**config.mk**
```make
export PLATFORM = ihp-sg13g2
export DESIGN_NAME = d_module_code_check
export DESIGN_NICKNAME = d
export VERILOG_FILES = /design/src/rtl/d_lock_pkg.sv /design/src/rtl/d_module_code_check.sv
export SDC_FILE = /design/constraint.sdc
export NUM_CORES = 1
export LEC_CHECK = 0
export BUFFER_PORTS_ARGS = -buffer_cell sg13g2_buf_2
export CAP_MARGIN = 30
export CELL_PAD_IN_SITES_DETAIL_PLACEMENT = 2
export CELL_PAD_IN_SITES_GLOBAL_PLACEMENT = 2
export CORE_ASPECT_RATIO = 0.6
export CORE_MARGIN = 22
export CORE_UTILIZATION = 38
export CTS_BUF_LIST = sg13g2_buf_2 sg13g2_buf_4 sg13g2_buf_8
export CTS_CLUSTER_SIZE = 4
export DETAILED_ROUTE_END_ITERATION = 10
export PLACE_DENSITY = 0.84
export SLEW_MARGIN = 10
export SYNTH_ARGS = -nofsm -noshare
export SYNTH_HDL_FRONTEND = slang
export SYNTH_SLANG_ARGS = --single-unit
```
**constraint.sdc**
```tcl
create_clock -name clk_in -period 1.5 [get_ports clk_in]
set_clock_uncertainty 0.2 [all_clocks]
set_input_delay 0.075 -clock clk_in [delete_from_list [all_inputs] [get_ports clk_in]]
set_output_delay 0.075 -clock clk_in [all_outputs]
set_load 0.005 [all_outputs]
```
**src/rtl/d_lock_pkg.sv**
```systemverilog
// Shared types and defaults for the keypad lock slice.
package d_lock_pkg;

  typedef enum logic [2:0] {
    ST_LOCKED,
    ST_ENTRY,
    ST_CHECK,
    ST_OPEN,
    ST_NEWCODE,
    ST_STOP
  } lock_state_t;

  localparam int unsigned CODE_LEN_DFLT    = 4;
  localparam logic [15:0] DEFAULT_CODE_DFLT = 16'h1234;
  localparam int unsigned LOCK_THRESH_DFLT = 3;
  localparam int unsigned ERR_MAX          = 7;

  // Saturating increment of the wrong-entry counter.
  function automatic logic [2:0] err_inc(input logic [2:0] e);
    return (e == 3'(ERR_MAX)) ? e : e + 3'd1;
  endfunction

endpackage

```
**src/rtl/d_module_code_check.sv**
```systemverilog
// Keypad code entry and verification feeding d_module_timer.
module d_module_code_check
  import d_lock_pkg::*;
#(
  parameter int unsigned CODE_LEN = CODE_LEN_DFLT,
  parameter logic [CODE_LEN*4-1:0] DEFAULT_CODE = (CODE_LEN*4)'(DEFAULT_CODE_DFLT),
  parameter int unsigned LOCK_THRESH = LOCK_THRESH_DFLT
) (
  input  logic       clk_in,
  input  logic       reset,
  input  logic       key_valid,
  input  logic [3:0] key_digit,
  input  logic       btn_enter,
  input  logic       btn_clear,
  input  logic       btn_set,
  input  logic       enb_set,
  input  logic       tmr_done,
  output logic       enb_lock,
  output logic       gen_stop,
  output logic [2:0] error_counter,
  output logic [2:0] entry_cnt,
  output logic       code_changed
);

  localparam int unsigned CW  = CODE_LEN * 4;
  localparam logic [3:0]  LEN = 4'(CODE_LEN);

  // Registered copies of the inputs; the FSM acts one cycle after sampling,
  // giving enter -> CHECK -> result on the following two edges.
  logic       kv_q, ent_q, clr_q, set_q, es_q, done_q;
  logic [3:0] kd_q;

  lock_state_t    state, state_n;
  logic [CW-1:0]  entry, entry_n, stored, stored_n;
  logic [3:0]     cnt, cnt_n;
  logic [2:0]     err, err_n;
  logic           lock, lock_n, stop, stop_n, chg, chg_n;
  logic           digit_ok;
  logic [CW-1:0]  entry_shift;

  assign digit_ok    = kv_q && (kd_q <= 4'd9);
  assign entry_shift = CW'({entry, kd_q});

  // Input sampling stage.
  always_ff @(posedge clk_in) begin
    if (reset) begin
      kv_q   <= 1'b0;
      kd_q   <= '0;
      ent_q  <= 1'b0;
      clr_q  <= 1'b0;
      set_q  <= 1'b0;
      es_q   <= 1'b0;
      done_q <= 1'b0;
    end else begin
      kv_q   <= key_valid;
      kd_q   <= key_digit;
      ent_q  <= btn_enter;
      clr_q  <= btn_clear;
      set_q  <= btn_set;
      es_q   <= enb_set;
      done_q <= tmr_done;
    end
  end

  // State and datapath registers.
  always_ff @(posedge clk_in) begin
    if (reset) begin
      state  <= ST_LOCKED;
      entry  <= '0;
      cnt    <= '0;
      stored <= DEFAULT_CODE;
      err    <= '0;
      lock   <= 1'b0;
      stop   <= 1'b0;
      chg    <= 1'b0;
    end else begin
      state  <= state_n;
      entry  <= entry_n;
      cnt    <= cnt_n;
      stored <= stored_n;
      err    <= err_n;
      lock   <= lock_n;
      stop   <= stop_n;
      chg    <= chg_n;
    end
  end

  // Next-state and next-data logic; clear > enter > digit within a cycle.
  always_comb begin
    state_n  = state;
    entry_n  = entry;
    cnt_n    = cnt;
    stored_n = stored;
    err_n    = err;
    lock_n   = lock;
    stop_n   = stop;
    chg_n    = 1'b0;
    unique case (state)
      ST_LOCKED, ST_ENTRY: begin
        if (done_q || clr_q) begin
          entry_n = '0;
          cnt_n   = '0;
          state_n = ST_LOCKED;
        end else if (ent_q) begin
          state_n = ST_CHECK;
        end else if (digit_ok && (cnt < LEN)) begin
          entry_n = entry_shift;
          cnt_n   = cnt + 4'd1;
          state_n = ST_ENTRY;
        end
      end
      ST_CHECK: begin
        entry_n = '0;
        cnt_n   = '0;
        if ((cnt == LEN) && (entry == stored)) begin
          err_n   = '0;
          lock_n  = 1'b1;
          state_n = ST_OPEN;
        end else begin
          err_n = err_inc(err);
          if (32'(err_inc(err)) >= LOCK_THRESH) begin
            stop_n  = 1'b1;
            state_n = ST_STOP;
          end else begin
            state_n = ST_LOCKED;
          end
        end
      end
      ST_OPEN: begin
        if (done_q) begin
          lock_n  = 1'b0;
          state_n = ST_LOCKED;
        end else if (set_q && es_q) begin
          entry_n = '0;
          cnt_n   = '0;
          state_n = ST_NEWCODE;
        end
      end
      ST_NEWCODE: begin
        if (done_q) begin
          entry_n = '0;
          cnt_n   = '0;
          lock_n  = 1'b0;
          state_n = ST_LOCKED;
        end else if (!es_q || clr_q) begin
          entry_n = '0;
          cnt_n   = '0;
          state_n = ST_OPEN;
        end else if (ent_q) begin
          if (cnt == LEN) begin
            stored_n = entry;
            chg_n    = 1'b1;
          end
          entry_n = '0;
          cnt_n   = '0;
          state_n = ST_OPEN;
        end else if (digit_ok && (cnt < LEN)) begin
          entry_n = entry_shift;
          cnt_n   = cnt + 4'd1;
        end
      end
      ST_STOP: begin
        if (done_q) begin
          stop_n  = 1'b0;
          state_n = ST_LOCKED;
        end
      end
      default: state_n = ST_LOCKED;
    endcase
  end

  assign enb_lock      = lock;
  assign gen_stop      = stop;
  assign error_counter = err;
  // Display count is 3 bits wide; an 8-digit entry shows as 0 when full.
  assign entry_cnt     = cnt[2:0];
  assign code_changed  = chg;

endmodule

```
==> After elaboration in Yosys (flattened, before gate mapping) <==
Cells that the tools add are included.
W data, S select, Z words.
{ "classes": {"shifts": 0, "div_mod_pow": 0, "muxes": 39, "bitwise_logic": 4, "eq_ne": 19, "n_reduce_logical": 19, "mul": 0, "n_addsub": 2, "n_lt_le_gt_ge": 3} }
{ "ops": {"columns": ["operator", "n"], "rows": [
  ["$mux W16", 8],
  ["$pmux W16 S4", 1],
  ["$mux W3", 13],
  ["$mux W4", 8],
  ["$eq A16 B16 Y1", 1],
  ["$pmux W4 S4", 1],
  ["$pmux W3 S5", 1],
  ["$ne A2 B2 Y1 const B", 6],
  ["$reduce_and A4 Y1", 3],
  ["$eq A3 B3 Y1 const B", 3],
  ["$ne A4 B4 Y1 const B", 2],
  ["$eq A3 B2 Y1 const B", 2],
  ["$ne A3 B3 Y1 const B", 2],
  ["$mux W1", 5],
  ["$reduce_and A5 Y1", 1],
  ["$reduce_or A5 Y1", 1],
  ["$add A4 B1 Y4 const B", 1],
  ["$eq A4 B3 Y1 const B", 1],
  ["$le A4 B4 Y1 const B", 1],
  ["$logic_and A1 B1 Y1", 4],
  ["$lt A4 B3 Y1 const B", 1],
  ["$not A1 Y1", 4],
  ["$pmux W1 S2", 2],
  ["$reduce_bool A2 Y1", 2],
  ["10 further kinds", 12]
]} }
{ "totals": {"ram_bits": 0, "in_bits": 12, "latch_bits": 0, "reg_bits": 55, "mem_count": 0, "mem_bits_ro": 0, "output_inout_bits": 9, "elab_cells": 101} }

==> Longest topological paths before layout <==
Gate-level depths: netlist (run 1).
{ "depth": {"ltp_word": 8, "depth_mapped": 9, "ltp_nobuf": 6} }

==> Worst setup path before layout (run 1) <==
No wires, ideal clock.
{ "synth_timing": {"path_type": "reg-to-reg", "start": "register done_q", "end": "register entry[0]", "setup_time_ps": 117, "n_path_buf": 3, "setup_slack_ps": 23, "arrival_time_ps": 1160, "path_stages_with_launch": 10, "period_less_slack_ps": 1477, "required_ps": 1183, "path_cell_list": "dfrbpq_1 -> buf_8 -> nand3b_1 -> a21o_1 -> a221oi_1 -> nand2_2 -> buf_8 -> buf_16 -> mux2_1 -> and2_1"} }
{ "synth_between": {"elab_chain_len": 3, "elab_cells_between_ends": 7, "cone_classes": "eq/ne: 2; mux: 3; reduce/logical: 2"} }
{ "synth_rtl": {"columns": ["item", "line_no", "rtl"], "rows": [
  ["start, declared", "d_module_code_check.sv:30", "logic kv_q, ent_q, clr_q, set_q, es_q, done_q;"],
  ["start signal, assigned", "d_module_code_check.sv:61", "done_q <= tmr_done;"],
  ["$logic_or A1 B1 Y1", "d_module_code_check.sv:100", "if (done_q || clr_q) begin"],
  ["$ne A3 B3 Y1 (no line) or $mux W16 (tied branches)", null, null],
  ["$reduce_and A4 Y1 (no line) or $pmux W16 S4 (tied branches)", null, null],
  ["end signal, assigned", "d_module_code_check.sv:78", "entry <= entry_n;"],
  ["end, declared", "d_module_code_check.sv:34", "logic [CW-1:0] entry, entry_n, stored, stored_n;"]
]} }
Parallel ways exist; a longest one is shown, timed or not.
A chain may end at the register's enable or synchronous reset.

==> Worst setup path in the final report (run 1) <==
{ "layout_timing": {"start": "register state[1]", "end": "register entry[9]"} }
{ "layout_between": {"elab_chain_len": 4, "elab_cells_between_ends": 12, "cone_classes": "eq/ne: 7; mux: 1; reduce/logical: 4"} }
{ "layout_rtl": {"columns": ["item", "line_no", "rtl"], "rows": [
  ["start, declared", "d_module_code_check.sv:33", "lock_state_t state, state_n;"],
  ["start signal, assigned", "d_module_code_check.sv:77", "state <= state_n;"],
  ["$eq A3 B1 Y1 or $logic_not A3 Y1 (tied branches)", "d_module_code_check.sv:98", "unique case (state)"],
  ["$reduce_or A2 Y1", "d_module_code_check.sv:98", null],
  ["$ne A3 B3 Y1 (no line) or $reduce_bool A4 Y1 (tied branches)", null, null],
  ["$reduce_and A4 Y1 (no line)", null, null]
]} }
Parallel ways exist; a longest one is shown, timed or not.

==> flow_summary.yaml, run 1 <==
timing:
  finalMaxSlewViolations: 0
  fin_ws_ns: -0.0179
  drv_fanout: 0
  rsz0062_at_grt: "yes"
  finalSetupTns_ns: -0.0192
  hold_ws_ns: 0.110
  worst_pin_slew_ns: 0.231
  finalSetupViolCount: 2
  hold_viol_final: 0
  max_freq_mhz: 659
  min_period_ns: 1.52
  post-route-period-util: 1.01
  max_slew_margin: 0.908
cts:
  clk_latency_ns: 0.18
  ctsLongestPathBuffers: 2
  cts_made_buffers: 9
  ctsHtreeMaxLevel: 3
  path_clk_slew_ns: 0.04
  cts_tree: "done"
  cts-root-buf: "buf_8"
  clock_sinks: 55
power_and_ir_drop:
  internal_power_w: 0.00259
  leakage_nw: 433
  seqPwrFrac: 0.650
  ir_drop_mv: 4.20
  power_density_mw_per_mm2: 496
  power_switching_w: 0.000544
  sw_frac_of_total: 0.174
  combPwrFrac: 0.091
  power_frac_clock: 0.259
cells_and_area:
  mostFrequentLayoutCells: "tiehi, dfrbpq_1, nand2_1, buf_1, buf_2"
  n_antenna_cell: 0
  final_nets: 419
  final-seq-area_mm2: 0.00271
  fill_cells: 812
  syn2layout_area_growth_pct: 27.0
  layout-drive-gt1-share: 0.192
  multi_input_area_mm2: 0.00211
  final_common_cell: "tiehi"
  utilization: 0.493
routing:
  remaining_drc_errors: 0
  postRouteAntennaNets: 0
  dr_wl_metal4_um: 52
  wl_um: 10900
  wl_metal3_um: 4800
  wl_per_cell_um: 26.8
  via_per_inst: 5.36
  vias: 2175
  drt-pass1-iter-count: 4
  drt-metal2-wl_um: 6020
  dr.first_iter.drc_count: 92
yosys:
  syn_avg_cell_area_um2: 18.1
  synth_cell_types: 31
  synthSimpleGateAreaFrac: 0.214
  yosysTopAreaCellShare: 0.542
  syn-cell-area_mm2: 0.00497
  synth_compound_area_frac: 0.0795
  synthMuxAreaShare: 0.0610
  ys_seq_elements: 55
  netlist_top_cells_area: "dfrbpq_1, nand2_1, a21oi_1"
  synth_xor_area_frac: 0.0526
  synth_comb_area_leader: "simple AND/OR/NAND/NOR gates"
  yosys_warnings: 1
  syn_inst: 275
  synth-main-ff-cell: "dfrbpq_1"
  synth_top_cell_by_area: "dfrbpq_1"
  ys_seq_area_frac: 0.542
setup_path:
  critical_path_depth: 8
  worstRegToRegCells: 8
  critPathArrivalTime_ns: 1.38
  end_kind: "flip-flop"
  crit_family: "simple AND/OR/NAND/NOR gates"
  critPathSlowestCell: "dfrbpq_1"
  required_ns: 1.36
  critPathKind: "flip-flop to flip-flop"
  critical-path-max-stage-delay_ns: 0.29
  startpoint_type: "flip-flop"
  crit_chain: "nor2_2 -> and3_1 -> a221oi_1 -> buf_2 -> nand2_2 -> buf_8 -> mux2_2 -> and2_1"
  path_buf_inv: 2
  crit_fanout: 8
status:
  violations: "negative setup slack"
  status: "finished with violations"
placed_design:
  place_congestion: 0.490
  post-place-ws_ns: -0.0854
  port-buffer-count: 20
  dp_hpwl_um: 7610
grt:
  grt_pass1_wl_um: 16300
  gr-total-overflow: 0
  globalRouteTotalUtil: 0.0574
  antenna_found_initial: 0
  grt_pass1_vias: 2411
  grt_max_degree: 9
floorplanning:
  die_h_um: 133
  ios: 21
  rows: 23
  dieWidth_um: 192
  taps: 0
  initial_core_util: 0.388
  core_area_mm2: 0.0128
  dieArea_mm2: 0.0254
hold_path:
  hp-class: "flip-flop to flip-flop"
  hold_depth: 2
flow_run:
  max_cap_viol_count: 0
-- synth_stat cells, types with 3 or more instances --
| master | n |
|---|---|
| dfrbpq_1 | 55 |
| nand2_1 | 40 |
| a21oi_1 | 23 |
| and2_1 | 21 |
| nor2b_1 | 14 |
| xor2_1 | 13 |
| nor2_1 | 11 |
| nand3_1 | 10 |
| buf_1 | 9 |
| mux2_1 | 9 |
| o21ai_1 | 8 |
| mux2_2 | 7 |
| nor3_1 | 7 |
| inv_1 | 5 |
| xnor2_1 | 5 |
| buf_2 | 4 |
| nand2b_1 | 4 |
| nor4_1 | 4 |
| a21o_1 | 3 |
| a221oi_1 | 3 |
| a22oi_1 | 3 |
| buf_8 | 3 |
-- power groups by stage --
stage	Sequential [W]	Clock [W]	Combinational (W)
after floorplan	0.00204	0	0.000176
after global placement	0.00205	0	0.000216
after detailed placement	0.00205	0	0.000225
after CTS	0.00203	0.000830	0.000251
after global routing	0.00203	0.000882	0.000313
final	0.00203	0.000811	0.000285
-- stage by stage --
step | instances | instance area [um^2] | power (W)
global route | 406 | 6310 | 0.00323
detailed placement | 371 | 5630 | 0.00227
global placement | 371 | 5630 | 0.00226
CTS | 396 | 6110 | 0.00311
floorplan | 329 | 5360 | 0.00221
finish | 406 | 6310 | 0.00313
-- kinds of logic (layout without fill, tap and decap cells) --
| logic type | Yosys count | in the layout |
|---|---|---|
| AO/OA/AOI/OAI | 40 | 40 |
| XOR/XNOR | 18 | 18 |
| buffers and inverters | 22 | 99 |
| flip-flops | 55 | 55 |
| multiplexers | 16 | 16 |
| other | 1 | 55 |
| AND/OR/NAND/NOR | 123 | 123 |
-- repair_timing --
action,in CTS,in global routing
gates resized for setup,6,29
pin swaps,1,12
setup endpoints to repair,42,41
setup buffers,3,10
hold endpoints to repair,10,1
hold buffers,12,1
-- worst min-delay path, delay by kind of cell, from the launching register on --
kind,cells,cell delay [ns]
and+or+nand+nor,1,0.04
DFF,1,0.19
AOI/OAI and AO/OA,1,0.05
-- final cells by class --
type | count | area share
Tie cell | 55 | 0.0632
Clock buffer | 9 | 0.0336
Timing Repair Buffer | 84 | 0.134
Multi-Input combinational cell | 197 | 0.334
Inverter | 5 | 0.00460
Sequential cell | 55 | 0.430
Clock inverter | 1 | 0.000862
-- sequential cells by signal (all words and copies together) (netlist names) --
name           cells
kd_q               4
gen_stop           1
ent_q              1
kv_q               1
done_q             1
state              3
cnt                4
stored            16
es_q               1
enb_lock           1
error_counter      3
clr_q              1
entry             16
set_q              1
code_changed       1
-- worst paths after layout --
kind / start / endpoint / slack (ns)
max reg2reg: state[1] / entry[9] / -0.02
min: stored[7] / stored[7] / 0.11
max: state[1] / entry[9] / -0.02
min reg2reg: stored[7] / stored[7] / 0.11
-- layer usage --
| layer | vias up | track usage | part of all wire |
|---|---|---|---|
| Metal1 | 1174 | - | - |
| Metal3 | 16 | 0.0957 | 0.44 |
| Metal5 | - | 0 | 0 |
| Metal4 | 0 | 0 | 0.0048 |
| Metal2 | 985 | 0.139 | 0.55 |
(Power assumes the default switching activity.)
==> inputs of run 2 (changes only) <==
- CORE_MARGIN: 22 -> 24
- CORE_UTILIZATION: 38 -> 35
- PLACE_DENSITY: 0.84 -> 0.78
==> flow_summary.yaml, run 2 (synthesis gave the netlist of run 1 again) <==
cts:
  cts_tree: "done"
  path_clk_slew_ns: 0.04
  clock_sinks: 55
  cts_made_buffers: 9
  cts-root-buf: "buf_8"
  ctsHtreeMaxLevel: 3
  ctsLongestPathBuffers: 2
  clk_latency_ns: 0.18
routing:
  via_per_inst: 5.36
  postRouteAntennaNets: 0
  wl_metal3_um: 5170
  wl_um: 10300
  dr.first_iter.drc_count: 86
  dr_wl_metal4_um: 54
  vias: 2155
  wl_per_cell_um: 25.6
  drt-pass1-iter-count: 4
  drt-metal2-wl_um: 5050
  remaining_drc_errors: 0
grt:
  grt_pass1_vias: 2465
  grt_max_degree: 9
  globalRouteTotalUtil: 0.0510
  antenna_found_initial: 0
  grt_pass1_wl_um: 16300
  gr-total-overflow: 0
timing:
  post-route-period-util: 0.988
  min_period_ns: 1.48
  finalMaxSlewViolations: 0
  drv_fanout: 0
  max_slew_margin: 0.908
  finalSetupTns_ns: 0
  max_freq_mhz: 675
  finalSetupViolCount: 0
  hold_viol_final: 0
  rsz0062_at_grt: "yes"
  worst_pin_slew_ns: 0.230
flow_run:
  max_cap_viol_count: 0
floorplanning:
  core_area_mm2: 0.0134
  dieWidth_um: 202
  ios: 21
  dieArea_mm2: 0.0283
  rows: 23
  initial_core_util: 0.372
  die_h_um: 140
  taps: 0
setup_path:
  critPathSlowestCell: "dfrbpq_2"
  critPathKind: "flip-flop to flip-flop"
  regToRegSetupSlack_ns: 0.02
  crit_chain: "xor2_1 -> nor4_2 -> buf_2 -> nand4_1 -> buf_1 -> nor3_2 -> buf_2 -> o21ai_1 -> a21oi_1"
  critical-path-max-stage-delay_ns: 0.21
  critPathArrivalTime_ns: 1.34
  end_kind: "flip-flop"
  required_ns: 1.36
  startpoint_type: "flip-flop"
  cp_common_cell: "buf_2"
  crit_fanout: 4
power_and_ir_drop:
  total_power_w: 0.00312
  leakage_nw: 467
  power_switching_w: 0.000538
  seqPwrFrac: 0.650
  combPwrFrac: 0.091
  power_density_mw_per_mm2: 500
  sw_frac_of_total: 0.172
  internal_power_w: 0.00259
  power_frac_clock: 0.259
  ir_drop_mv: 7.76
cells_and_area:
  layout-drive-gt1-share: 0.174
  design_area_mm2: 0.00625
  fill_cells: 855
  final_common_cell: "tiehi"
  mostFrequentLayoutCells: "tiehi, dfrbpq_1, nand2_1, buf_1, buf_2"
  syn2layout_area_growth_pct: 25.6
  utilization: 0.468
  finalNonFillerCells: 402
  largest_registers: "entry: 16 flops, stored: 16 flops"
  final_nets: 415
  n_antenna_cell: 0
placed_design:
  dp_hpwl_um: 7840
  port-buffer-count: 20
  place_congestion: 0.462
  placed_cell_area_mm2: 0.00562
  placed_cells: 371
hold_path:
  hp-class: "flip-flop to flip-flop"
status:
  status: "completed"
[run 2: critical path: cells and delay by family, from the launching register on]
family          cells  cell delay, ns
simple gates        3            0.35
buf+inv             3            0.34
flops               1            0.21
compound gates      2            0.13
xor+xnor            1            0.11
[run 2: final cells by class]
class / count / area (um^2) / area share
sequential: 55 / 2700 / 0.433
multi-input combinational: 197 / 2090 / 0.335
timing repair buffer: 80 / 806 / 0.129
tie: 55 / 399 / 0.0639
clock buffer: 9 / 212 / 0.0340
inverter: 5 / 29.0 / 0.00465
clock inverter: 1 / 5.44 / 0.000872
[run 2: metal layers]
layer / vias up / global-route usage / share of wire
Metal2: 976 / 0.115 / 0.49
Metal1: 1169 / - / -
Metal5: - / 0 / 0
Metal3: 10 / 0.0914 / 0.50
Metal4: 0 / 0 / 0.0053
[run 2: worst paths after layout]
path	end	cells past startpoint	start
min	cnt[2]	2	cnt[2]
max reg2reg	gen_stop	9	entry[2]
max	gen_stop	9	entry[2]
min reg2reg	cnt[2]	2	cnt[2]
[run 2: through the flow]
stage / hold slack, ns / setup slack [ns]
6_report: 0.107 / 0.0186
4_1_cts: 0.113 / -0.00194
2_1_floorplan: -0.0349 / 0.0231
3_3_place_gp: 0.0285 / -0.0446
3_5_place_dp: 0.0320 / -0.0643
5_1_grt: 0.127 / -0.0973
[run 2: what timing repair did]
action,in CTS,in global routing
endpoints found under the setup margin,24,44
resized for setup,6,22
setup buffers,2,6
pin swaps,3,9
hold buffers,13,0
hold endpoints to repair,11,0
[run 2: power groups by stage]
stage / Clock (W) / Sequential (W) / Combinational [W]
final: 0.000810 / 0.00203 / 0.000283
after floorplan: 0 / 0.00204 / 0.000176
after detailed placement: 0 / 0.00205 / 0.000231
after global routing: 0.000894 / 0.00203 / 0.000317
after global placement: 0 / 0.00204 / 0.000223
after CTS: 0.000839 / 0.00203 / 0.000262
